--- src/rtl/boot_pkg.sv ---
// Shared types and constants for the instruction-memory boot loader.
// Included by the byte packer and the loader FSM.
package boot_pkg;

  typedef enum logic [2:0] {
    ST_IDLE,
    ST_HDR_LO,
    ST_HDR_HI,
    ST_DATA,
    ST_CHK,
    ST_RUN,
    ST_ERR
  } boot_state_t;

  localparam int HDR_BYTES      = 2;
  localparam int BYTES_PER_WORD = 4;
  localparam int CHK_W          = 8;

endpackage

--- src/rtl/word_packer.sv ---
// Packs accepted stream bytes little-endian into 32-bit words and emits a
// one-cycle word_valid pulse the cycle after the last byte of each word.
module word_packer
  import boot_pkg::*;
(
  input  logic        clk,
  input  logic        reset,
  input  logic        clear,
  input  logic        byte_valid,
  input  logic [7:0]  byte_data,
  output logic        last_byte,
  output logic        word_valid,
  output logic [31:0] word
);

  localparam int CNT_W = $clog2(BYTES_PER_WORD);
  localparam int SHR_W = 8 * (BYTES_PER_WORD - 1);

  logic [CNT_W-1:0] cnt_q, cnt_d;
  logic [SHR_W-1:0] shift_q, shift_d;
  logic [31:0]      word_q, word_d;
  logic             word_valid_q, word_valid_d;

  assign last_byte  = byte_valid && (cnt_q == CNT_W'(BYTES_PER_WORD - 1));
  assign word_valid = word_valid_q;
  assign word       = word_q;

  always_comb begin
    cnt_d        = cnt_q;
    shift_d      = shift_q;
    word_d       = word_q;
    word_valid_d = 1'b0;
    if (clear) begin
      cnt_d = '0;
    end else if (byte_valid) begin
      // Newest byte enters at the top so the first byte ends up in [7:0].
      shift_d = {byte_data, shift_q[SHR_W-1:8]};
      if (last_byte) begin
        word_d       = {byte_data, shift_q};
        word_valid_d = 1'b1;
        cnt_d        = '0;
      end else begin
        cnt_d = cnt_q + CNT_W'(1);
      end
    end
  end

  always_ff @(posedge clk) begin
    if (reset) begin
      cnt_q        <= '0;
      shift_q      <= '0;
      word_q       <= '0;
      word_valid_q <= 1'b0;
    end else begin
      cnt_q        <= cnt_d;
      shift_q      <= shift_d;
      word_q       <= word_d;
      word_valid_q <= word_valid_d;
    end
  end

endmodule

--- src/rtl/imem_boot_loader.sv ---
// Boot sequencer: loads instruction memory from a byte stream, verifies an
// XOR checksum, and releases the core from reset only on a good load.
module imem_boot_loader
  import boot_pkg::*;
#(
  parameter int ADDR_W = 8
) (
  input  logic              clk,
  input  logic              reset,
  input  logic              start,
  input  logic [7:0]        rx_data,
  input  logic              rx_valid,
  output logic              rx_ready,
  output logic              imem_we,
  output logic [ADDR_W-1:0] imem_addr,
  output logic [31:0]       imem_wdata,
  output logic              core_reset,
  output logic              busy,
  output logic              done,
  output logic              error,
  output logic [ADDR_W:0]   words_loaded
);

  localparam int            CNT_W     = HDR_BYTES * 8;
  localparam logic [CNT_W:0] MAX_WORDS = (CNT_W+1)'(2 ** ADDR_W);

  boot_state_t       state_q, state_d;
  logic [CNT_W-1:0]  count_q, count_d;
  logic [CHK_W-1:0]  checksum_q, checksum_d;
  logic [ADDR_W:0]   words_loaded_q, words_loaded_d;
  logic [CNT_W-1:0]  hdr_count;
  logic              accept;
  logic              packer_clear;
  logic              last_byte;
  logic              word_valid;
  logic [31:0]       word;

  assign rx_ready     = (state_q == ST_HDR_LO) || (state_q == ST_HDR_HI) ||
                        (state_q == ST_DATA)   || (state_q == ST_CHK);
  assign busy         = rx_ready;
  assign done         = (state_q == ST_RUN);
  assign error        = (state_q == ST_ERR);
  assign core_reset   = (state_q != ST_RUN);
  assign accept       = rx_valid && rx_ready;
  assign hdr_count    = {rx_data, count_q[7:0]};
  assign imem_we      = word_valid;
  assign imem_wdata   = word;
  assign imem_addr    = words_loaded_q[ADDR_W-1:0];
  assign words_loaded = words_loaded_q;

  word_packer u_packer (
    .clk        (clk),
    .reset      (reset),
    .clear      (packer_clear),
    .byte_valid (accept && (state_q == ST_DATA)),
    .byte_data  (rx_data),
    .last_byte  (last_byte),
    .word_valid (word_valid),
    .word       (word)
  );

  always_comb begin
    state_d        = state_q;
    count_d        = count_q;
    checksum_d     = checksum_q;
    words_loaded_d = words_loaded_q;
    packer_clear   = 1'b0;
    if (word_valid) begin
      words_loaded_d = words_loaded_q + (ADDR_W+1)'(1);
    end
    case (state_q)
      ST_IDLE, ST_RUN, ST_ERR: begin
        if (start) begin
          state_d        = ST_HDR_LO;
          words_loaded_d = '0;
          checksum_d     = '0;
          packer_clear   = 1'b1;
        end
      end
      ST_HDR_LO: begin
        if (accept) begin
          count_d = {count_q[CNT_W-1:8], rx_data};
          state_d = ST_HDR_HI;
        end
      end
      ST_HDR_HI: begin
        if (accept) begin
          count_d = hdr_count;
          if ((hdr_count == '0) || ({1'b0, hdr_count} > MAX_WORDS)) begin
            state_d = ST_ERR;
          end else begin
            state_d = ST_DATA;
          end
        end
      end
      ST_DATA: begin
        if (accept) begin
          checksum_d = checksum_q ^ rx_data;
          // count_q holds the words still to be received.
          if (last_byte) begin
            count_d = count_q - CNT_W'(1);
            if (count_q == CNT_W'(1)) begin
              state_d = ST_CHK;
            end
          end
        end
      end
      ST_CHK: begin
        if (accept) begin
          state_d = (rx_data == checksum_q) ? ST_RUN : ST_ERR;
        end
      end
      default: state_d = ST_IDLE;
    endcase
  end

  always_ff @(posedge clk) begin
    if (reset) begin
      state_q        <= ST_IDLE;
      count_q        <= '0;
      checksum_q     <= '0;
      words_loaded_q <= '0;
    end else begin
      state_q        <= state_d;
      count_q        <= count_d;
      checksum_q     <= checksum_d;
      words_loaded_q <= words_loaded_d;
    end
  end

endmodule

--- config.mk ---
export PLATFORM = ihp-sg13g2
export DESIGN_NAME = imem_boot_loader
export DESIGN_NICKNAME = d
export VERILOG_FILES = /design/src/rtl/boot_pkg.sv /design/src/rtl/word_packer.sv /design/src/rtl/imem_boot_loader.sv
export SDC_FILE = /design/constraint.sdc
export NUM_CORES = 1
export LEC_CHECK = 0
export BUFFER_PORTS_ARGS = -buffer_cell sg13g2_buf_2
export CAP_MARGIN = 20
export CORE_UTILIZATION = 35
export CTS_CLUSTER_SIZE = 6
export DETAILED_ROUTE_END_ITERATION = 16
export GPL_ROUTABILITY_DRIVEN = 0
export REMOVE_ABC_BUFFERS = 1
export SLEW_MARGIN = 20
export SYNTH_ARGS = -nofsm -noshare
export SYNTH_HDL_FRONTEND = slang
export SYNTH_SLANG_ARGS = --single-unit
export TNS_END_PERCENT = 30
--- constraint.sdc ---
create_clock -name clk -period 1.7 [get_ports clk]
set_input_delay 0.34 -clock clk [delete_from_list [all_inputs] [get_ports clk]]
set_output_delay 0.34 -clock clk [all_outputs]
set_load 0.005 [all_outputs]
# After elaboration in Yosys (flattened, before gate mapping)
# Cells that the tools add are included.
[op_classes] n_reduce_logical=21 n_eq_ne=17 n_lt_le_gt_ge=1 bitwise_logic=5 muxes=25 add_sub_neg=3
[ops] operator="2-to-1 mux 16 bit" n=3
[ops] operator="case mux 16 bit (3 select lines)" n=1
[ops] operator="2-to-1 mux 9 bit" n=3
[ops] operator="2-to-1 mux 3 bit" n=8
[ops] operator="2-to-1 mux 8 bit" n=3
[ops] operator="equality test 16 x 1 -> 1 bit, second input constant" n=1
[ops] operator="> comparator 16 x 9 -> 1 bit, second input constant" n=1
[ops] operator="logical NOT 16 bit" n=1
[ops] operator="case mux 8 bit (2 select lines)" n=1
[ops] operator="subtractor 16 x 1 -> 16 bit, second input constant" n=1
[ops] operator="case mux 3 bit (5 select lines)" n=1
[ops] operator="!= test 2 bit, second input constant" n=6
[ops] operator="AND reduction 5 bit" n=2
[ops] operator="adder 9 x 1 -> 9 bit, second input constant" n=1
[ops] operator="equality test 3 bit, second input constant" n=3
[ops] operator="equality test 8 bit" n=1
[ops] operator="XOR 8 bit" n=1
[ops] operator="AND reduction 7 bit" n=1
[ops] operator="equality test 3 x 2 -> 1 bit, second input constant" n=2
[ops] operator="AND reduction 3 bit" n=2
[ops] operator="nonzero test 2 bit" n=3
[ops] operator="OR reduction 3 bit" n=2
[ops] operator="logical OR 1 bit" n=4
[ops] operator="2-to-1 mux 2 bit" n=2
[ops] operator="other kinds (11)" n=18
[totals] inputBits=12 word_cells=81 regBits=95 output_inout_bits=55

# Longest topological paths before layout
# Gate-level depths: netlist (run 1).
[depth] word_depth=10 ltp_mapped=8

# Hierarchy
# Synthesis (run 1) repeated with hierarchy kept, for this count alone.
[hier_totals] hier_cells=572 area_unflattened_um2=9326.6
[modules_own_cells] module="word_packer" area_per_inst_um2=4836.7 n_inst=1 seq_area_each_um2=2890.3 cells_per_inst=258
[modules_own_cells] module="imem_boot_loader" area_per_inst_um2=4489.9 n_inst=1 seq_area_each_um2=1763.6 cells_per_inst=314

# Worst setup path after synthesis (run 1)
# No wires, ideal clock.
[synth_timing] path_type="in2reg" startpoint="input port rx_valid" endpoint="register u_packer.word_q[23] (netlist: u_packer.word[23])" required_ps=1574 setup_slack_ps=483 cell_stages=8 setup_ps=126 t_arrival_ps=1091 cell_sequence="buf_4 -> nand3b_1 -> a21oi_1 -> buf_2 -> nand2_1 -> buf_4 -> nand2_1 -> a21oi_1"
[synth_between] elab_chain_cells=4
[synth_lines] item="from (decl)" line="imem_boot_loader.sv:12" source="input logic rx_valid,"
[synth_lines] item="logical AND 1 bit *" line="imem_boot_loader.sv:44" source="assign accept = rx_valid && rx_ready;"
[synth_lines] item="logical AND 1 bit *" line="imem_boot_loader.sv:55" source=".byte_valid (accept && (state_q == ST_DATA)),"
[synth_lines] item="logical AND 1 bit" line="word_packer.sv:24" source="assign last_byte = byte_valid && (cnt_q == CNT_W'(BYTES_PER_WORD - 1));"
[synth_lines] item="AND reduction 3 bit (no line) *"
[synth_lines] item="to (signal assigned)" line="word_packer.sv:57" source="word_q <= word_d;"
[synth_lines] item="to (decl)" line="word_packer.sv:21" source="logic [31:0] word_q, word_d;"
# Every way passes the cells marked *; elsewhere a longest branch is shown, timed or not.
# A chain may end at the register's enable or synchronous reset.

# Worst setup path after layout (run 1)
[layout_timing] startpoint="register state_q[1]" endpoint="output port done"
[layout_between] elab_chain_cells=1
[layout_lines] item="from (decl)" line="imem_boot_loader.sv:27" source="boot_state_t state_q, state_d;"
[layout_lines] item="from (signal assigned)" line="imem_boot_loader.sv:124" source="state_q <= state_d;"
[layout_lines] item="equality test 3 bit" line="imem_boot_loader.sv:41" source="assign done = (state_q == ST_RUN);"
[layout_lines] item="to (decl)" line="imem_boot_loader.sv:19" source="output logic done,"
# No other way between the ends.

==> results of run 1 <==
[logic make-up (layout without fill, tap and decap cells)]
logic type	count (synthesis)	in the layout	share of synthesized area [%]
muxes	2	2	0.4008
buffers and inverters	67	146	6.594
AOI/OAI and AO/OA	145	145	15.47
and+or+nand+nor	249	249	22.85
DFF	95	95	51.41
xor gates and xnor gates	20	20	3.207
other	1	95	0.08017
[final timing paths]
check | to | slack, ns | from | cells after the start
setup / recovery | done | 0.13 | state_q[1]$_SDFFE_PP0P_ | 6
setup reg to reg | checksum_q[1]$_SDFFE_PP0P_ | 0.26 | state_q[1]$_SDFFE_PP0P_ | 7
hold / removal | u_packer.word[25]$_SDFFE_PP0P_ | 0.28 | rx_data[1] | 3
hold reg to reg | u_packer.word[20]$_SDFFE_PP0P_ | 0.29 | u_packer.word[20]$_SDFFE_PP0P_ | 2
[layer usage]
layer   global-route usage (%)  vias to the layer above  wire, um
Metal1                       -                     2265         -
Metal2                   14.76                     1828      9133
Metal3                   9.373                       40      7292
Metal4                       0                        0       136
Metal5                       0                        -         0
[worst max-delay path, delay by kind of cell (launching register included)]
| family | cells | cell delay (ns) |
|---|---|---|
| buf+inv | 4 | 0.36 |
| flops | 1 | 0.24 |
| simple gates | 2 | 0.33 |
[power groups by stage]
stage                     Sequential, mW  Combinational (mW)  Clock (mW)
after floorplan                     3.24               0.602           0
final                               3.20               0.940        2.07
after CTS                           3.20               0.928        2.12
after global routing                3.21                1.05        2.19
after detailed placement            3.23               0.924           0
after global placement              3.22               0.926           0
[state kept, by name, indices dropped and copies added, names as in the netlist]
name / count
u_packer.shift_q: 24
words_loaded: 9
u_packer.word_valid: 1
u_packer.cnt_q: 2
checksum_q: 8
count_q: 16
state_q: 3
u_packer.word: 32
[per-stage QoR]
step           setup TNS (ns)  total power, mW  setup slack (ns)
5_1_grt                     0            6.445           0.02122
4_1_cts                     0            6.243            0.1229
3_5_place_dp                0            4.150            0.1761
3_3_place_gp                0            4.149            0.2207
2_1_floorplan          -3.949            3.841           -0.1587
6_report                    0            6.211            0.1314
[Yosys cell counts]
master | instances | area, sq um
a21o_1 | 10 | 127.0
a21oi_1 | 82 | 743.9
a21oi_2 | 1 | 14.52
a221oi_1 | 3 | 43.55
a22oi_1 | 15 | 162.7
and2_1 | 6 | 54.43
and3_1 | 1 | 12.70
and4_1 | 2 | 29.03
buf_1 | 34 | 246.8
buf_2 | 17 | 154.2
buf_4 | 8 | 116.1
buf_8 | 2 | 47.17
dfrbpq_1 | 95 | 4654
inv_1 | 6 | 32.66
mux2_1 | 2 | 36.29
nand2_1 | 131 | 950.7
nand2b_1 | 12 | 108.9
nand3_1 | 7 | 63.50
nand3b_1 | 6 | 76.20
nand4_1 | 3 | 32.66
nor2_1 | 38 | 275.8
nor2_2 | 3 | 32.66
nor2b_1 | 7 | 63.50
nor2b_2 | 1 | 12.70
nor3_1 | 11 | 99.79
nor4_1 | 6 | 65.32
nor4_2 | 3 | 65.32
o21ai_1 | 34 | 308.4
or2_1 | 9 | 81.65
or4_1 | 3 | 43.55
tiehi | 1 | 7.258
xnor2_1 | 13 | 188.7
xor2_1 | 7 | 101.6
[layout make-up]
cell class	count	area, sq um
inverter	6	32.66
sequential	95	4654
clock inverter	1	5.443
fill	1598	14510
clock buffer	17	749.3
multi-input combinational	416	3796
timing repair buffer	122	1012
tie	95	689.5
==> impl_metrics.tcl, run 1 <==
set metrics [dict create \
    critPathKind "flop to primary output" \
    dp.cells 734 \
    cp_slowest_stage_delay_ns 0.24 \
    synth_seq_cells 95 \
    wire_per_inst_um 22.02 \
    numCtsBuffers 17 \
    path_common_cell "buf_1" \
    ctsHoldBuffers 0 \
    rsz0062_at_grt "no" \
    antenna_found_initial 0 \
    tightest_slew_ns 0.2741 \
    hold-worst-slack_ns 0.2814 \
    hold_class "primary input to flop" \
    root_buffer "buf_8" \
    die_w_um 195.8 \
    cts_tree "done" \
    drv_cap 0 \
    final_hold_viol_count 0 \
    taps 0 \
    cellPowerDensity_nw_per_um2 567.8 \
    core-area_sq_um 25450 \
    syn_area_sq_um 9054 \
    period_minus_slack_ns 1.569 \
    path_clk_slew_ns 0.03 \
    maxSlewViolCount 0 \
    cp.arrival_ns 1.23 \
    clock_skew_ns 0.01003 \
    fp.dieArea_sq_um 38350 \
    cp_slowest_cell "dfrbpq_1" \
    setup_viol 0 \
    vias_per_cell 5.496 \
    vias 4133 \
    ios 67 \
    crit_required_ns 1.36 \
    cp_cell_sequence "buf_1 > buf_1 > nor2b_1 > nand2_1 > inv_1 > buf_2" \
    p_leak_nw 948.4 \
    io_buffers 66 \
    grt_pass1_wl_mm 26.53 \
    grt_pass1_vias 4319 \
    initial_core_util_pct 35.57 \
    status "complete, but fails checks" \
    p_sw_share_pct 20.82 \
    cp_max_fo 7 \
    failed_checks "max-fanout violations" \
    start_kind "flop" \
    synth.avg_cell_area_sq_um 15.64 \
    fin_nets 765 \
    postPlaceCellArea_sq_um 10180 \
    relSlewSlack_pct 89.07 \
    ys_seq_area_share_pct 51.41 \
    cts_max_level 4 \
    drt-initial-drc-count 166 \
    layout.cells.non_filler 752 \
    clk_path_buf_depth 2 \
    fmaxAchievable_mhz 637.5 \
    overflow 0 \
    clock-sinks 95 \
    grt_max_degree 17 \
    drive_gt1_share_pct 12.63 \
    synth_warnings 1 \
    area_growth_pct 20.82 \
    final_area_sq_um 10940 \
    cts_setup_buffers 0 \
    rows 42 \
    min_period_over_period_pct 92.27 \
    dp.final_hpwl_mm 12.73 \
    drc 0 \
    final_common_cell "nand2_1" \
    internal_power_mw 4.917 \
    seqPwrFrac_pct 51.5 \
    wirelength_mm 16.56 \
    worstSetupEndpointType "primary output" \
    p_switching_mw 1.293 \
    first_pass_iters 4 \
    dieHeight_um 195.8 \
    synth_cell_types 33 \
    synth_cells 579 \
    drv_fanout 1 \
    final_cell_mix "131 x nand2_1, 95 x dfrbpq_1, 95 x tiehi" \
    grtUsageTotal_pct 5.885 \
    combPwrFrac_pct 15.1 \
    antenna_cells 0 \
    final_antenna_net_count 0 \
    peakVddDrop_v 0.009500 \
    clkLatencyLatePin_ns 0.30 \
    fin_util_pct 42.98 \
    cts_resized 0 \
    clockPowerShare_pct 33.3 \
]
Note: power is estimated with default switching activity, not from simulation.
==> inputs of run 2 (changes only) <==
ABC_AREA = 1   (was not set)
==> run 2 against run 1 <==
The run still ends with max-fanout violations unresolved. Highest routed layer is now Metal5. Final area fell by 4.4%. Clock power barely moved. Die area fell by 5.2%. Wire length fell by 3.0%. First-iteration DRC count rose by 27%.
==> impl_metrics.tcl, run 2 <==
set metrics [dict create \
    synth-xor-area-share_pct 2.396 \
    overflow 0 \
    synth_cells 542 \
    final_hold_viol_count 0 \
    critPathKind "flop to primary output" \
    root_buffer "buf_8" \
    clk_path_buf_depth 2 \
    synth_comb_area_leader "compound AO/OA/AOI/OAI gates" \
    grt_pass1_vias 4037 \
    clock_skew_ns 0.002572 \
    final_cell_mix "95 x dfrbpq_1, 95 x tiehi, 90 x o21ai_1" \
    wire_per_inst_um 22.19 \
    reg2reg_to "u_packer.shift_q[3]$_SDFFE_PP0P_" \
    initial_core_util_pct 36.18 \
    clock-sinks 95 \
    cp.arrival_ns 1.22 \
    peakVddDrop_v 0.01250 \
    fin_nets 737 \
    cts_max_level 4 \
    grt.busiest_layer "Metal2" \
    wirelength_mm 16.07 \
    synth_commonest_cells "95 x dfrbpq_1, 90 x o21ai_1, 66 x a21oi_1" \
    rr_startpoint "state_q[0]$_SDFFE_PP0P_" \
    io_buffers 66 \
    power_mw 6.601 \
    cp.buffers_inverters 4 \
    largest_register_ffs 32 \
    vias_per_cell 5.398 \
    failed_checks "max-fanout violations" \
    syn_area_sq_um 8482 \
    drive_gt1_share_pct 14.23 \
    worstSetupEndpointType "primary output" \
    vias 3908 \
    cts_setup_buffers 0 \
    maxSlewViolCount 0 \
    cellPowerDensity_nw_per_um2 631.3 \
    crit_cells 7 \
    final_antenna_net_count 0 \
    dp.final_hpwl_mm 12.70 \
    core-area_sq_um 23440 \
    cp_slowest_stage_delay_ns 0.24 \
    fmaxAchievable_mhz 642.6 \
    antenna_cells 0 \
    area_growth_pct 23.27 \
    synth-main-ff-cell "dfrbpq_1" \
    reg2regPathDepth 7 \
    rows 40 \
    synth_cell_types 25 \
    synth_area_leaders "dfrbpq_1 55%, o21ai_1 9.6%, a21oi_1 7.1%" \
    synth_compound_area_share_pct 17.32 \
    synthSimpleGateAreaFrac_pct 16.62 \
    path_clk_slew_ns 0.03 \
    clkLatencyLatePin_ns 0.30 \
    use_metal3_pct 10.29 \
    hold-worst-slack_ns 0.2189 \
    hold_depth 2 \
    drv_fanout 1 \
    ys_seq_area_share_pct 54.87 \
    cts_tree "done" \
    relSlewSlack_pct 88.34 \
    cp_cell_sequence "inv_4 > nand3_1 > buf_1 > nand2_1 > nor2_1 > inv_1 > buf_2" \
    muxShareOfSynthArea_pct 0 \
    setup_viol 0 \
    grtUsageTotal_pct 6.114 \
    cp_max_fo 8 \
    cts_resized 0 \
    synth_seq_cells 95 \
    crit_required_ns 1.36 \
    yosysTopAreaCell "dfrbpq_1" \
    die_w_um 190.7 \
    rsz0062_at_grt "no" \
    fp.dieArea_sq_um 36360 \
    taps 0 \
    period_minus_slack_ns 1.556 \
    synth.avg_cell_area_sq_um 15.65 \
    numCtsBuffers 17 \
    holdCritStartpoint "reset" \
    grt_pass1_wl_mm 25.38 \
    cp_slowest_cell "dfrbpq_1" \
    hold_class "primary input to flop" \
    tightest_slew_ns 0.2923 \
    antenna_found_initial 0 \
    drc 0 \
    dieHeight_um 190.7 \
    hold_end "count_q[6]$_SDFFE_PP0P_" \
    ios 67 \
    first_pass_iters 4 \
    grtUsagemetal4_pct 0 \
    p_leak_nw 867.5 \
    post-place-ws_ns 0.2406 \
    drv_cap 0 \
    use_metal2_pct 14.58 \
    start_kind "flop" \
    grt_max_degree 17 \
    min_period_over_period_pct 91.54 \
    rrSetupSlack_ns 0.27 \
    drt-initial-drc-count 210 \
    cp_top_family "buffers and inverters" \
    yosysMostFrequentCell "dfrbpq_1" \
    synth_top_cell_area_share_pct 54.87 \
    status "complete, but fails checks" \
    synth_warnings 1 \
    ctsHoldBuffers 0 \
    setup_ws_ns 0.1438 \
]
run 2: cell types whose count changed after synthesis, sizes merged, moves of 6 or more:
cell / before / now
a21oi: 83 / 66
nand2: 131 / 53
nor4: 9 / 0
or2: 9 / 0
nand3b: 6 / 0
xor2: 7 / 0
a21o: 10 / 0
a22oi: 15 / 5
inv: 6 / 65
nand2b: 12 / 4
and2: 6 / 0
buf: 61 / 37
o21ai: 34 / 90
nand3: 7 / 41
run 2: where the power goes:
part / switching, mW / internal (mW)
Clock: 0.648 / 1.41
Sequential: 0.104 / 3.32
Combinational: 0.712 / 0.407
Total: 1.46 / 5.14
run 2: cell type report:
class	count	area, sq um
Multi-Input combinational cell	344	3083
Inverter	65	373.8
Timing Repair Buffer	107	901.8
Fill cell	1416	12990
Tie cell	95	689.5
Clock inverter	1	5.443
Sequential cell	95	4654
Clock buffer	17	749.3
run 2: per-stage QoR:
step	utilization, %	cells	instance area (sq um)	TNS, ns
floorplan	-	599	8800	-19.28
global placement	41.39	706	9702	0
detailed placement	41.39	706	9702	0
CTS	44.61	724	10460	0
global route	44.61	724	10460	0
finish	44.61	724	10460	0
run 2: per-layer routing:
layer,vias up,wire length [um]
Metal3,70,7407
Metal1,2138,-
Metal2,1698,8355
Metal5,-,1
Metal4,2,301
run 2: how the worst max path moves through the flow:
stage | from | to | slack (ns)
finish | state_q[2]$_SDFFE_PP0P_ | busy | 0.14
global route | state_q[2]$_SDFFE_PP0P_ | busy | 0.02
CTS | state_q[2]$_SDFFE_PP0P_ | busy | 0.13
detailed placement | rx_valid | u_packer.shift_q[6]$_SDFFE_PP0P_ | 0.24
global placement | rx_valid | u_packer.shift_q[6]$_SDFFE_PP0P_ | 0.34
floorplan | state_q[0]$_SDFFE_PP0P_ | count_q[6]$_SDFFE_PP0P_ | -0.59
run 2: worst reg2reg max path: cells and delay by family, from the launching register on:
kind | cells | stage delay, ns
AOI/OAI and AO/OA | 2 | 0.17
and+or+nand+nor | 2 | 0.30
buffers and inverters | 3 | 0.58
DFF | 1 | 0.25
run 2: cells by family after synthesis:
family / count (synthesis)
AOI/OAI and AO/OA: 161
xor gates and xnor gates: 14
buffers and inverters: 102
DFF: 95
other: 1
and+or+nand+nor: 169
